**src/rtl/ro_pair_counter.sv**
```systemverilog
// Ring-oscillator pair PUF counter: count synchronized rising edges of ro_a/ro_b over a window.
// done fires 1+SETTLE+window cycles after start is accepted; start is ignored (not queued) while busy.
module ro_pair_counter #(
  parameter int CNT_W  = 16,
  parameter int WIN_W  = 16,
  parameter int SETTLE = 4,
  parameter int SYNC_N = 2
) (
  input  logic             clk,
  input  logic             rst,
  input  logic             start,
  input  logic [WIN_W-1:0] window,
  input  logic             ro_a,
  input  logic             ro_b,
  output logic             ro_en,
  output logic             busy,
  output logic             done,
  output logic [CNT_W-1:0] cnt_a,
  output logic [CNT_W-1:0] cnt_b,
  output logic             resp,
  output logic             tie
);

  typedef enum logic [1:0] {
    ST_IDLE   = 2'd0,
    ST_SETTLE = 2'd1,
    ST_COUNT  = 2'd2,
    ST_DONE   = 2'd3
  } state_t;

  localparam int SW = (SETTLE > 1) ? $clog2(SETTLE) : 1;
  localparam logic [SW-1:0] SET_LAST = SW'(SETTLE - 1);

  state_t state, state_nxt;

  logic [SYNC_N-1:0] sync_a, sync_b;
  logic              hist_a, hist_b;
  logic              rise_a, rise_b;

  logic [SW-1:0]    scnt;
  logic [WIN_W-1:0] wcnt;
  logic [WIN_W-1:0] win_q;
  logic [CNT_W-1:0] wrk_a, wrk_b;
  logic [CNT_W-1:0] wrk_a_nxt, wrk_b_nxt;

  // Oscillator inputs are asynchronous: full synchronizer chain, then one history flop.
  always_ff @(posedge clk) begin
    if (rst) begin
      sync_a <= '0;
      sync_b <= '0;
      hist_a <= 1'b0;
      hist_b <= 1'b0;
    end else begin
      sync_a <= {sync_a[SYNC_N-2:0], ro_a};
      sync_b <= {sync_b[SYNC_N-2:0], ro_b};
      hist_a <= sync_a[SYNC_N-1];
      hist_b <= sync_b[SYNC_N-1];
    end
  end

  assign rise_a = sync_a[SYNC_N-1] & ~hist_a;
  assign rise_b = sync_b[SYNC_N-1] & ~hist_b;

  // Saturating increments; the counters stick at all-ones rather than wrap.
  assign wrk_a_nxt = (rise_a && (wrk_a != '1)) ? wrk_a + CNT_W'(1) : wrk_a;
  assign wrk_b_nxt = (rise_b && (wrk_b != '1)) ? wrk_b + CNT_W'(1) : wrk_b;

  always_ff @(posedge clk) begin
    if (rst) state <= ST_IDLE;
    else     state <= state_nxt;
  end

  always_comb begin
    state_nxt = state;
    ro_en     = 1'b0;
    busy      = 1'b1;
    done      = 1'b0;
    case (state)
      ST_IDLE: begin
        busy = 1'b0;
        if (start) state_nxt = ST_SETTLE;
      end
      ST_SETTLE: begin
        ro_en = 1'b1;
        if (scnt == SET_LAST) state_nxt = ST_COUNT;
      end
      ST_COUNT: begin
        ro_en = 1'b1;
        if (wcnt == (win_q - WIN_W'(1))) state_nxt = ST_DONE;
      end
      ST_DONE: begin
        done      = 1'b1;
        state_nxt = ST_IDLE;
      end
      default: state_nxt = ST_IDLE;
    endcase
  end

  always_ff @(posedge clk) begin
    if (rst) begin
      win_q <= '0;
      scnt  <= '0;
      wcnt  <= '0;
      wrk_a <= '0;
      wrk_b <= '0;
      cnt_a <= '0;
      cnt_b <= '0;
      resp  <= 1'b0;
      tie   <= 1'b1;
    end else begin
      case (state)
        ST_IDLE: begin
          if (start) begin
            win_q <= (window == '0) ? WIN_W'(1) : window;
            scnt  <= '0;
          end
        end
        ST_SETTLE: begin
          scnt  <= scnt + SW'(1);
          wcnt  <= '0;
          wrk_a <= '0;
          wrk_b <= '0;
        end
        ST_COUNT: begin
          wcnt  <= wcnt + WIN_W'(1);
          wrk_a <= wrk_a_nxt;
          wrk_b <= wrk_b_nxt;
          // Results include an edge seen on the final count cycle and are visible while done is high.
          if (state_nxt == ST_DONE) begin
            cnt_a <= wrk_a_nxt;
            cnt_b <= wrk_b_nxt;
            resp  <= (wrk_a_nxt > wrk_b_nxt);
            tie   <= (wrk_a_nxt == wrk_b_nxt);
          end
        end
        default: ;
      endcase
    end
  end

endmodule

```
**config.mk**
```make
export PLATFORM = asap7
export DESIGN_NAME = ro_pair_counter
export DESIGN_NICKNAME = d
export VERILOG_FILES = /design/src/rtl/ro_pair_counter.sv
export SDC_FILE = /design/constraint.sdc
export NUM_CORES = 1
export LEC_CHECK = 0
export ABC_AREA = 1
export BUFFER_PORTS_ARGS = -buffer_cell BUFx2_ASAP7_75t_R
export CELL_PAD_IN_SITES_DETAIL_PLACEMENT = 0
export CELL_PAD_IN_SITES_GLOBAL_PLACEMENT = 1
export CORE_MARGIN = 1.2
export CORE_UTILIZATION = 44
export CORNER = TC
export CTS_CLUSTER_SIZE = 40
export DETAILED_ROUTE_END_ITERATION = 8
export GPL_TIMING_DRIVEN = 0
export PLACE_DENSITY = 0.9
export SETUP_SLACK_MARGIN = 10.0
export SKIP_CTS_REPAIR_TIMING = 1
export SYNTH_ARGS = -nofsm -noshare
export SYNTH_HDL_FRONTEND = slang
export SYNTH_SLANG_ARGS = --single-unit
```
**constraint.sdc**
```tcl
# times in ps, capacitances in fF
create_clock -name clk -period 400 [get_ports clk]
set_input_delay 80 -clock clk [delete_from_list [all_inputs] [get_ports clk]]
set_output_delay 80 -clock clk [all_outputs]
set_load 5 [all_outputs]
```
**asap7_excerpts/config.mk**
```make
# From asap7/config.mk (excerpt)
# The design's config.mk overrides what is set with ?=.
export DONT_USE_CELLS          = *x1p*_ASAP7* *xp*_ASAP7*
export DONT_USE_CELLS          += SDF* ICG*
export MIN_ROUTING_LAYER       ?= M2
export MIN_CLK_ROUTING_LAYER   ?= M4
export MAX_ROUTING_LAYER       ?= M7
```
**asap7_excerpts/tech.lef**
```lef
# From asap7/lef/asap7_tech_1x_201209.lef (excerpt)
LAYER M2
  TYPE ROUTING ;
  DIRECTION HORIZONTAL ;
  WIDTH 0.018 ;
  PITCH 0.045 0.036 ;
END M2
LAYER M3
  TYPE ROUTING ;
  DIRECTION VERTICAL ;
  PITCH 0.036 ;
  WIDTH 0.018 ;
END M3
LAYER M4
  TYPE ROUTING ;
  DIRECTION HORIZONTAL ;
  PITCH 0.048 ;
  WIDTH 0.024 ;
END M4
LAYER M5
  TYPE ROUTING ;
  DIRECTION VERTICAL ;
  PITCH 0.048 ;
  WIDTH 0.024 ;
END M5
LAYER M6
  TYPE ROUTING ;
  DIRECTION HORIZONTAL ;
  PITCH 0.064 ;
  WIDTH 0.032 ;
END M6
LAYER M7
  TYPE ROUTING ;
  DIRECTION VERTICAL ;
  PITCH 0.064 ;
  WIDTH 0.032 ;
  TYPE ROUTING ;
  DIRECTION VERTICAL ;
END M7
# From asap7/lef/asap7sc7p5t_28_R_1x_220121a.lef (excerpt)
SITE asap7sc7p5t
  CLASS CORE ;
  SIZE 0.054 BY 0.270 ;
END asap7sc7p5t
```
**asap7_excerpts/setRC.tcl**
```tcl
# From asap7/setRC.tcl (excerpt)
# Resistance in kohm and capacitance in fF, per um of wire. Final timing uses extracted values instead.
set_layer_rc -layer M2 -resistance 4.62311E-02 -capacitance 1.84542E-01
set_layer_rc -layer M3 -resistance 3.63251E-02 -capacitance 1.53955E-01
set_layer_rc -layer M4 -resistance 2.03083E-02 -capacitance 1.89434E-01
set_layer_rc -layer M5 -resistance 1.93005E-02 -capacitance 1.71593E-01
set_layer_rc -layer M6 -resistance 1.18619E-02 -capacitance 1.76146E-01
set_layer_rc -layer M7 -resistance 1.25311E-02 -capacitance 1.47030E-01
set_wire_rc -signal -resistance 3.23151E-02 -capacitance 1.73323E-01
set_wire_rc -clock -resistance 5.13971E-02 -capacitance 1.44549E-01
```
**asap7_excerpts/cells.lib**
```liberty
/* Parts of the Liberty data used for synthesis and timing (excerpt, values as in the source). It
   holds, for a selection of cell families, the type with the most instances after synthesis. Some
   cells of the worst setup path after layout are included. Some of that path's arcs have their
   delay table, with only the index points near the path's slews and loads. Further tables are
   examples, with their first few index points only. Units and nominal conditions, the same in each
   file, are given once. Everything else is left out. */
/* asap7/lib/NLDM/asap7sc7p5t_INVBUF_RVT_TT_nldm_220122.lib.gz */
library (asap7sc7p5t_INVBUF_RVT_TT_nldm_211120) {
  delay_model : table_lookup;
  capacitive_load_unit (1,ff);
  leakage_power_unit : "1pW";
  time_unit : "1ps";
  voltage_unit : "1V";
  input_threshold_pct_fall : 50;
  input_threshold_pct_rise : 50;
  nom_temperature : 25;
  nom_voltage : 0.7;
  output_threshold_pct_fall : 50;
  output_threshold_pct_rise : 50;
  slew_lower_threshold_pct_fall : 10;
  slew_lower_threshold_pct_rise : 10;
  slew_upper_threshold_pct_fall : 90;
  slew_upper_threshold_pct_rise : 90;
  operating_conditions (PVT_0P7V_25C) {
    process : 1;
    temperature : 25;
    voltage : 0.7;
  }
  lu_table_template (delay_template_7x7_x1) {
    variable_1 : input_net_transition;
    variable_2 : total_output_net_capacitance;
  }
  cell (INVx1_ASAP7_75t_R) {
    area : 0.04374;
    leakage_power () {
      value : 51.1588;
    }
    pin (Y) {
      direction : output;
      function : "!A";
      max_capacitance : 46.08;
      timing () {
        related_pin : "A";
        timing_sense : negative_unate;
        timing_type : combinational;
        cell_fall (delay_template_7x7_x1) {
          index_1 ("10, 20");
          index_2 ("0.72, 1.44");
          values ( \
            "7.71302, 10.1596", \
            "10.1061, 13.3743" \
          );
        }
      }
    }
    pin (A) {
      direction : input;
      capacitance : 0.619928;
      rise_capacitance : 0.619928;
      fall_capacitance : 0.619647;
    }
  }
}
/* asap7/lib/NLDM/asap7sc7p5t_SEQ_RVT_TT_nldm_220123.lib */
library (asap7sc7p5t_SEQ_RVT_TT_nldm_220123) {
  lu_table_template (delay_template_7x7) {
    variable_1 : input_net_transition;
    variable_2 : total_output_net_capacitance;
  }
  power_lut_template (passive_power_template_7x1) {
    variable_1 : input_transition_time;
  }
  cell (DFFHQNx1_ASAP7_75t_R) {
    area : 0.2916;
    leakage_power () {
      value : 229.737;
    }
    pin (QN) {
      direction : output;
      function : "IQN";
      max_capacitance : 46.08;
      timing () {
        related_pin : "CLK";
        timing_sense : non_unate;
        timing_type : rising_edge;
        cell_rise (delay_template_7x7) {
          index_1 ("10, 20, 40");
          index_2 ("2.88, 5.76");
          values ( \
            "61.4278, 74.7336", \
            "64.6866, 77.9935", \
            "70.0953, 83.3979" \
          );
        }
      }
    }
    pin (CLK) {
      direction : input;
      capacitance : 0.474736;
      rise_capacitance : 0.474467;
      fall_capacitance : 0.474736;
      internal_power () {
        when : "(!D * !QN)";
        fall_power (passive_power_template_7x1) {
          index_1 ("5, 10");
          values ( \
            "0.573837, 0.570405" \
          );
        }
      }
    }
    pin (D) {
      direction : input;
      capacitance : 0.558822;
      rise_capacitance : 0.558822;
      fall_capacitance : 0.555706;
    }
    ff (IQN,IQNN) {
      clocked_on : "CLK";
      next_state : "!D";
    }
  }
}
/* asap7/lib/NLDM/asap7sc7p5t_SIMPLE_RVT_TT_nldm_211120.lib.gz */
library (asap7sc7p5t_SIMPLE_RVT_TT_nldm_211120) {
  lu_table_template (delay_template_7x7_x1) {
    variable_1 : input_net_transition;
    variable_2 : total_output_net_capacitance;
  }
  cell (AND2x2_ASAP7_75t_R) {
    area : 0.08748;
    leakage_power () {
      value : 149.786;
    }
    pin (Y) {
      direction : output;
      function : "(A * B)";
      max_capacitance : 92.16;
    }
    pin (A) {
      direction : input;
      capacitance : 0.483326;
      rise_capacitance : 0.483326;
      fall_capacitance : 0.470103;
    }
    pin (B) {
      direction : input;
      capacitance : 0.526322;
      rise_capacitance : 0.526025;
      fall_capacitance : 0.526322;
    }
  }
  cell (NAND2x1_ASAP7_75t_R) {
    area : 0.08748;
    leakage_power () {
      value : 91.2355;
    }
    pin (Y) {
      direction : output;
      function : "(!A) + (!B)";
      max_capacitance : 46.08;
      timing () {
        related_pin : "B";
        timing_sense : negative_unate;
        timing_type : combinational;
        cell_rise (delay_template_7x7_x1) {
          index_1 ("20, 40");
          index_2 ("0.72, 1.44");
          values ( \
            "13.3084, 16.7799", \
            "17.7759, 22.5123" \
          );
        }
      }
    }
    pin (A) {
      direction : input;
      capacitance : 0.990183;
      rise_capacitance : 0.990183;
      fall_capacitance : 0.953971;
    }
    pin (B) {
      direction : input;
      capacitance : 0.990331;
      rise_capacitance : 0.988843;
      fall_capacitance : 0.990331;
    }
  }
  cell (NOR2x1_ASAP7_75t_R) {
    area : 0.08748;
    leakage_power () {
      value : 82.0628;
    }
    pin (Y) {
      direction : output;
      function : "(!A * !B)";
      max_capacitance : 46.08;
    }
    pin (A) {
      direction : input;
      capacitance : 1.00136;
      rise_capacitance : 0.963743;
      fall_capacitance : 1.00136;
    }
    pin (B) {
      direction : input;
      capacitance : 1.01718;
      rise_capacitance : 1.01718;
      fall_capacitance : 1.01471;
    }
  }
  cell (NOR2x2_ASAP7_75t_R) {
    area : 0.1458;
    pin (Y) {
      direction : output;
      function : "(!A * !B)";
      max_capacitance : 92.16;
      timing () {
        related_pin : "B";
        timing_sense : negative_unate;
        timing_type : combinational;
        cell_fall (delay_template_7x7_x1) {
          index_1 ("20, 40, 80");
          index_2 ("1.44, 2.88, 5.76");
          values ( \
            "11.8038, 14.945, 20.0166", \
            "15.4181, 19.7415, 26.3428", \
            "20.3562, 26.1443, 35.2838" \
          );
        }
      }
    }
    pin (A) {
      direction : input;
      capacitance : 1.93079;
      rise_capacitance : 1.86264;
      fall_capacitance : 1.93079;
    }
    pin (B) {
      direction : input;
      capacitance : 2.05083;
      rise_capacitance : 2.05083;
      fall_capacitance : 2.04352;
    }
  }
}
```
### Word level (Yosys, flattened, before mapping)

Index checks and enable logic that the tools add are counted.

* equality and inequality tests: 10
* add/subtract/negate cells: 5
* bitwise gates (word level): 4
* mux-type cells: 15
* order comparisons: 1
* reduce and logical (&&, ||, !) cells: 10

Operator list (number)
* case mux 16 bit (2 select lines): 3
* adder 16 x 1 -> 16 bit (second input constant): 3
* 2-to-1 mux 16 bit: 3
* equality test 16 bit: 2
* inequality test 16 bit (second input constant): 2
* greater-than comparator 16 bit: 1
* logical NOT 16 bit: 1
* subtractor 16 x 1 -> 16 bit (second input constant): 1
* equality test 2 bit (second input constant): 4
* 2-to-1 mux 2 bit: 4
* case mux 2 bit (4 select lines): 1
* AND reduction 2 bit: 3
* case mux 2 bit (2 select lines): 1
* nonzero test 2 bit: 2
* 2-to-1 mux 1 bit: 3
* adder 2 x 1 -> 2 bit (second input constant): 1
* bitwise AND 1 bit: 2
* equality test 2 x 1 -> 1 bit (second input constant): 1
* logical AND 1 bit: 2
* logical NOT 2 bit: 1
* inequality test 2 bit (second input constant): 1
* NOT 1 bit: 2
* OR reduction 2 bit: 1

* output and inout port bits: 37
* input port bits: 21
* logic and storage cells: 59
* register bits: 108

### Longest topological paths before layout

* depth after elaboration: 6
* gate-level depth with buffers: 18
* depth with buffers taken out: 17

### Worst setup path before layout

Ideal clock, no wire load.

* path type: register -> register
* start: register wrk_b[4]
* end: register resp
* setup time: 21.6 ps
* period minus slack after synthesis: 400.5 ps
* setup slack: -0.5 ps
* data required time: 378.4 ps
* cell stages (with the launch flop): 18
* arrival time: 378.9 ps
* path buffers: 1
* cells stage by stage: DFFHQNx1 NOR2x1 NAND2x2 NOR2x2 AOI21x1 BUFx6f NOR2x1 INVx2 NAND2x1 NAND3x1 AOI21x1 NAND2x1 INVx1 NAND2x1 NOR2x1 NOR2x1 NAND2x1 AOI21x1

* longest elaborated chain between the ends: 4
* elaborated cells on any way between the ends: 5
* those cells by class: add/sub (1); order compare (1); eq/ne (1); mux (1); reduce/logical (1)

Ends and longest elaborated chain
* start: declaration: line 43 `logic [CNT_W-1:0] wrk_a, wrk_b;`
* start signal: assignment: line 127 `wrk_b <= wrk_b_nxt;`
* parallel branches: the longest is 2 deep, another holds adder 16 x 1 -> 16 bit
* 2-to-1 mux 16 bit *: line 66 `assign wrk_b_nxt = (rise_b && (wrk_b != '1)) ? wrk_b + CNT_W'(1) : wrk_b;`
* greater-than comparator 16 bit *: line 132 `resp <= (wrk_a_nxt > wrk_b_nxt);`
* end signal: assignment: line 132
* end: declaration: line 20 `output logic resp,`

Every way passes the cells marked *.
A chain may end at the register's enable or synchronous reset.

### Worst setup path in the final report

* start: register wrk_a[0]
* end: register resp

* longest elaborated chain between the ends: 4
* elaborated cells on any way between the ends: 5
* those cells by class: add/sub (1); order compare (1); eq/ne (1); mux (1); reduce/logical (1)

Ends and longest elaborated chain
* start: declaration: line 43
* start signal: assignment: line 126 `wrk_a <= wrk_a_nxt;`
* parallel branches: the longest is 2 deep, another holds adder 16 x 1 -> 16 bit
* 2-to-1 mux 16 bit *: line 65 `assign wrk_a_nxt = (rise_a && (wrk_a != '1)) ? wrk_a + CNT_W'(1) : wrk_a;`
* greater-than comparator 16 bit *: line 132

Marked as above.

### Cells and area after synthesis, for the excerpt's cell types

Cells by type
* INVx1: number 135, total area 5.905 um^2
* DFFHQNx1: number 108, total area 31.493 um^2
* NAND2x1: number 97, total area 8.486 um^2
* NOR2x1: number 86, total area 7.523 um^2
* AND2x2: number 58, total area 5.074 um^2
* NOR2x2: number 11, total area 1.604 um^2
* other types (31): number 368, total area 44.659 um^2
* all cells: number 863, total area 104.743 um^2

### Slew, load and delay along the final worst setup path

With extracted wires. A load is pins plus wire; the timer also models wire resistance, so a delay can differ from the table's value at that load.

* path type: register -> register
* clock arrival at the launching flip-flop: 68.4 ps

Arcs
* DFFHQNx1: pins CLK -> QN, transitions rise -> rise, input wire delay 0.0 ps, input transition 32.8 ps, output load 3.69 fF, arc delay 71.8 ps, arrival at the output 140.2 ps
* NOR2x2: pins A -> Y, transitions rise -> fall, input wire delay 0.2 ps, input transition 44.8 ps, output load 4.72 fF, arc delay 26.7 ps, arrival at the output 167.1 ps
* NAND2x2: pins A -> Y, transitions fall -> rise, input wire delay 0.5 ps, input transition 29.3 ps, output load 4.07 fF, arc delay 24.2 ps, arrival at the output 191.7 ps
* NOR2x2: pins B -> Y, transitions rise -> fall, input wire delay 0.4 ps, input transition 28.3 ps, output load 2.92 fF, arc delay 16.8 ps, arrival at the output 209.0 ps
* AOI21x1: pins A1 -> Y, transitions fall -> rise, input wire delay 0.4 ps, input transition 17.7 ps, output load 8.47 fF, arc delay 42.9 ps, arrival at the output 252.3 ps
* NAND2x1: pins B -> Y, transitions rise -> fall, input wire delay 1.6 ps, input transition 82.0 ps, output load 3.42 fF, arc delay 32.6 ps, arrival at the output 286.5 ps
* XOR2x2: pins B -> Y, transitions fall -> rise, input wire delay 0.2 ps, input transition 40.9 ps, output load 3.22 fF, arc delay 48.3 ps, arrival at the output 335.0 ps
* NAND2x1: pins B -> Y, transitions rise -> fall, input wire delay 0.5 ps, input transition 21.0 ps, output load 2.12 fF, arc delay 15.5 ps, arrival at the output 350.9 ps
* NAND2x1: pins B -> Y, transitions fall -> rise, input wire delay 0.1 ps, input transition 21.0 ps, output load 1.11 fF, arc delay 15.4 ps, arrival at the output 366.5 ps
* NOR2x1: pins B -> Y, transitions rise -> fall, input wire delay 0.1 ps, input transition 19.9 ps, output load 1.20 fF, arc delay 13.7 ps, arrival at the output 380.3 ps
* NAND2x1: pins A -> Y, transitions fall -> rise, input wire delay 0.1 ps, input transition 15.5 ps, output load 1.37 fF, arc delay 16.9 ps, arrival at the output 397.3 ps
* INVx1: pins A -> Y, transitions rise -> fall, input wire delay 0.1 ps, input transition 19.6 ps, output load 1.00 fF, arc delay 11.2 ps, arrival at the output 408.6 ps
* NAND2x1: pins A -> Y, transitions fall -> rise, input wire delay 0.1 ps, input transition 11.9 ps, output load 1.01 fF, arc delay 14.0 ps, arrival at the output 422.6 ps
* NOR2x1: pins A -> Y, transitions rise -> fall, input wire delay 0.1 ps, input transition 16.0 ps, output load 2.19 fF, arc delay 17.4 ps, arrival at the output 440.2 ps
* NOR2x2: pins B -> Y, transitions fall -> rise, input wire delay 0.2 ps, input transition 21.3 ps, output load 2.43 fF, arc delay 15.0 ps, arrival at the output 455.4 ps
* NAND2x1: pins A -> Y, transitions rise -> fall, input wire delay 0.4 ps, input transition 18.3 ps, output load 2.08 fF, arc delay 14.5 ps, arrival at the output 470.3 ps
* AOI21x1: pins A2 -> Y, transitions fall -> rise, input wire delay 0.6 ps, input transition 18.5 ps, output load 0.68 fF, arc delay 13.5 ps, arrival at the output 484.4 ps

* arrival time: 484.5 ps
* data required time: 456.4 ps
* setup slack: -28.1 ps

==> flow_metrics.tcl <==
set metrics [dict create \
    hpwl_um 1583 \
    syn-num-nets 884 \
    cp_top_family "simple AND/OR/NAND/NOR gates" \
    drv_slew 0 \
    synth-simple-area-share_pct 28.13 \
    post-place-cells 1032 \
    instances_no_fill 1130 \
    ys_ff_latch 108 \
    die_x_um 17.83 \
    cts.sinks 108 \
    path_max_fanout 8 \
    r2r_end "resp" \
    first_pass_iters 4 \
    via_count 7400 \
    wl_m2_um 843 \
    grt_pass1_wl_um 3185 \
    synthCells 863 \
    first_iter_violations 96 \
    start_util_pct 45.17 \
    synth_comb_area_leader "simple AND/OR/NAND/NOR gates" \
    clock_latency_ps 71 \
    fin_skew_ps 6.438 \
    grt_pass1_vias 6438 \
    io_pins 58 \
    grt_max_degree 20 \
    yosysWarnings 1 \
    synth_area_um2 104.7 \
    clockRootBuffer "BUFx4" \
    max_stage_delay_ps 72 \
    fin_area_um2 125.0 \
    port_buffers 57 \
    ant_nets 0 \
    gp_congestion 0.5448 \
    place_ws_ps -40.52 \
    crit_arrival_ps 484 \
    drt-total-wl_um 2153 \
    gr-total-overflow 0 \
    ir_drop_v 0.001997 \
    area_growth_pct 19.31 \
    reg2reg_from "wrk_a[0]" \
    postPlaceCellArea_um2 112.4 \
    cts.htree.levels 3 \
    worstMarginPinSlew_ps 95.26 \
    diodes 0 \
    dr_wl_m4_um 164 \
    criticalPathCategory "reg -> reg" \
    synthArstFlopShare_pct 0 \
    min_period_over_period_pct 107.0 \
    cts_made_buffers 9 \
    track_usage_pct 7.734 \
    yosys-top-cells-area "DFFHQNx1 (30%), NAND2x1 (8.1%), XOR2x2 (8.0%)" \
    start_kind "flip-flop" \
    die_y_um 17.83 \
    status "finished, violations left" \
    clockBufferDepth 2 \
    yosysSeqAreaShare_pct 30.07 \
    clkSlewWorstSetupHoldPaths_ps 36 \
    synthAdderAreaFrac_pct 0.3758 \
    r2r_slack_ps -28 \
    setup_viol 35 \
    cp-endpoint "resp" \
    rsz0062_at_grt "yes" \
    num-fill-cells 1235 \
    wl_per_cell_um 1.905 \
    route.detailed.drc 0 \
    cp-end-kind "flip-flop" \
    layout-drive-gt1-share_pct 41.16 \
    slew_headroom_pct 70.23 \
    m3_length_um 1107 \
    hp-class "in -> reg" \
    netlist.area_leader.share_pct 30.07 \
    crit_top_cell "NAND2x1" \
    holdPathStages 2 \
    rows 56 \
    setup_ws_ps -28.06 \
    worst-path-buf-inv 1 \
    syn_avg_cell_area_um2 0.1214 \
    die-area_um2 317.8 \
    nets 1034 \
    max-cap-violations 0 \
    clock.fmax_ghz 2.336 \
    synth_compound_area_share_pct 24.00 \
    highest_layer "M5" \
    r2r_cells 16 \
    min_period_ps 428.1 \
    cp_num_cells 16 \
    finalPower_mw 0.6077 \
    p_leak_nw 134.1 \
    crit_chain "NOR2x2 -> NAND2x2 -> NOR2x2 -> AOI21x1 -> NAND2x1 -> XOR2x2 -> NAND2x1 -> NAND2x1 -> NOR2x1 -> NAND2x1 -> INVx1 -> NAND2x1 -> NOR2x1 -> NOR2x2 -> NAND2x1 -> AOI21x1" \
    cts_tree "done" \
    crit_start "wrk_a[0]" \
    regArea_um2 31.57 \
    coreArea_um2 231.9 \
    slowest_stage "DFFHQNx1" \
    violations "setup timing" \
    vias_per_cell 6.549 \
    synth_cell_types 37 \
    synth-xor-area-share_pct 8.435 \
    multi_input_area_um2 65.13 \
    synth_top_cell_by_area "DFFHQNx1" \
    hold_viol_final 0 \
    fin_util_pct 53.89 \
    synth_ff_type "DFFHQNx1" \
    crit_required_ps 456 \
    p_per_area_nw_per_um2 4863 \
]
==> synthesized netlist by cell type (6+ instances only) <==
| cell | number |
|---|---|
| INVx1 | 135 |
| DFFHQNx1 | 108 |
| NAND2x1 | 97 |
| NOR2x1 | 86 |
| AND2x2 | 58 |
| AOI21x1 | 57 |
| XOR2x2 | 52 |
| OAI21x1 | 44 |
| OA21x2 | 36 |
| BUFx2 | 25 |
| OA211x2 | 21 |
| AO21x1 | 19 |
| AO22x1 | 17 |
| NAND3x1 | 15 |
| NOR2x2 | 11 |
| NOR3x1 | 10 |
| AO32x1 | 9 |
| NAND2x2 | 8 |
| OAI22x1 | 7 |
| BUFx3 | 6 |
| OR3x1 | 6 |
==> stage by stage <==
stage | setup TNS (ps) | hold slack [ps]
final | -282.3 | 22.39
after global placement | -867.7 | 49.24
after global routing | -786.5 | 18.35
after floorplan | 0 | 48.86
after detailed placement | -952.9 | 49.21
after CTS | -1112 | 22.08
==> placed cells by master (no fill, tap or decap), types with 6 or more instances in the layout <==
cell / count
NAND2x2: 13
INVx1: 133
OAI22x1: 7
BUFx6f: 19
OA211x2: 21
AO21x1: 19
INVx2: 6
AND2x2: 57
OAI21x1: 44
AO22x1: 17
NOR2x1: 81
NAND2x1: 92
AOI21x1: 57
NOR2x2: 16
OA21x2: 36
BUFx12f: 7
NAND3x1: 12
DFFHQNx1: 103
OR3x1: 6
XOR2x2: 52
NOR3x1: 9
BUFx3: 68
BUFx2: 80
AO32x1: 9
BUFx4: 9
==> worst min path at each step <==
stage                           end  startpoint  slack (ps)
final                     sync_b[0]        ro_b          22
after global routing      sync_b[0]        ro_b          18
after CTS                 sync_b[0]        ro_b          22
after detailed placement  sync_b[1]   sync_b[0]          49
after global placement    sync_b[1]   sync_b[0]          49
after floorplan           sync_a[1]   sync_a[0]          49
==> area by class of cell <==
cell class,instances,share of cell area (%)
Multi-Input combinational cell,578,52.12
Clock buffer,10,0.8284
Sequential cell,108,25.26
Inverter,140,5.005
Timing Repair Buffer,139,9.941
Clock inverter,6,0.8750
Buffer,37,3.360
Tap cell,112,2.613
==> kinds of logic (layout without fill, tap and decap cells) <==
| logic type | Yosys count | count (layout) |
|---|---|---|
| xor+xnor | 55 | 55 |
| buf+inv | 177 | 332 |
| flops | 108 | 108 |
| simple gates | 302 | 302 |
| compound gates | 218 | 218 |
| fa+ha+maj | 3 | 3 |
==> where the power goes <==
part           switching [mW]  leakage, nW  internal (mW)
Combinational          0.0536          108         0.0468
Sequential            0.00430         24.0          0.323
Clock                   0.123         2.07         0.0566
==> worst register-to-register path, stage by stage (launching register included) <==
cell	delay [ps]
DFFHQNx1	72
NOR2x2	27
NAND2x2	25
NOR2x2	17
AOI21x1	43
NAND2x1	34
XOR2x2	48
NAND2x1	16
NAND2x1	16
NOR2x1	14
NAND2x1	17
INVx1	11
NAND2x1	14
NOR2x1	18
NOR2x2	15
NAND2x1	15
AOI21x1	14
==> routing by layer <==
metal | vias to the layer above | GRT usage (%)
M7 | - | 0
M6 | 0 | 0
M5 | 0 | 1.525
M4 | 36 | 2.095
M3 | 315 | 16.18
M2 | 4005 | 17.67
M1 | 3044 | -
==> registers in the layout, summed over array words and instances, names as in the netlist <==
register  count
state         2
cnt_b        16
tie           1
sync_a        2
wrk_a        16
win_q        16
cnt_a        16
sync_b        2
resp          1
wcnt         16
scnt          2
wrk_b        16
hist_b        1
hist_a        1
Note: power is estimated with default switching activity, not from simulation.
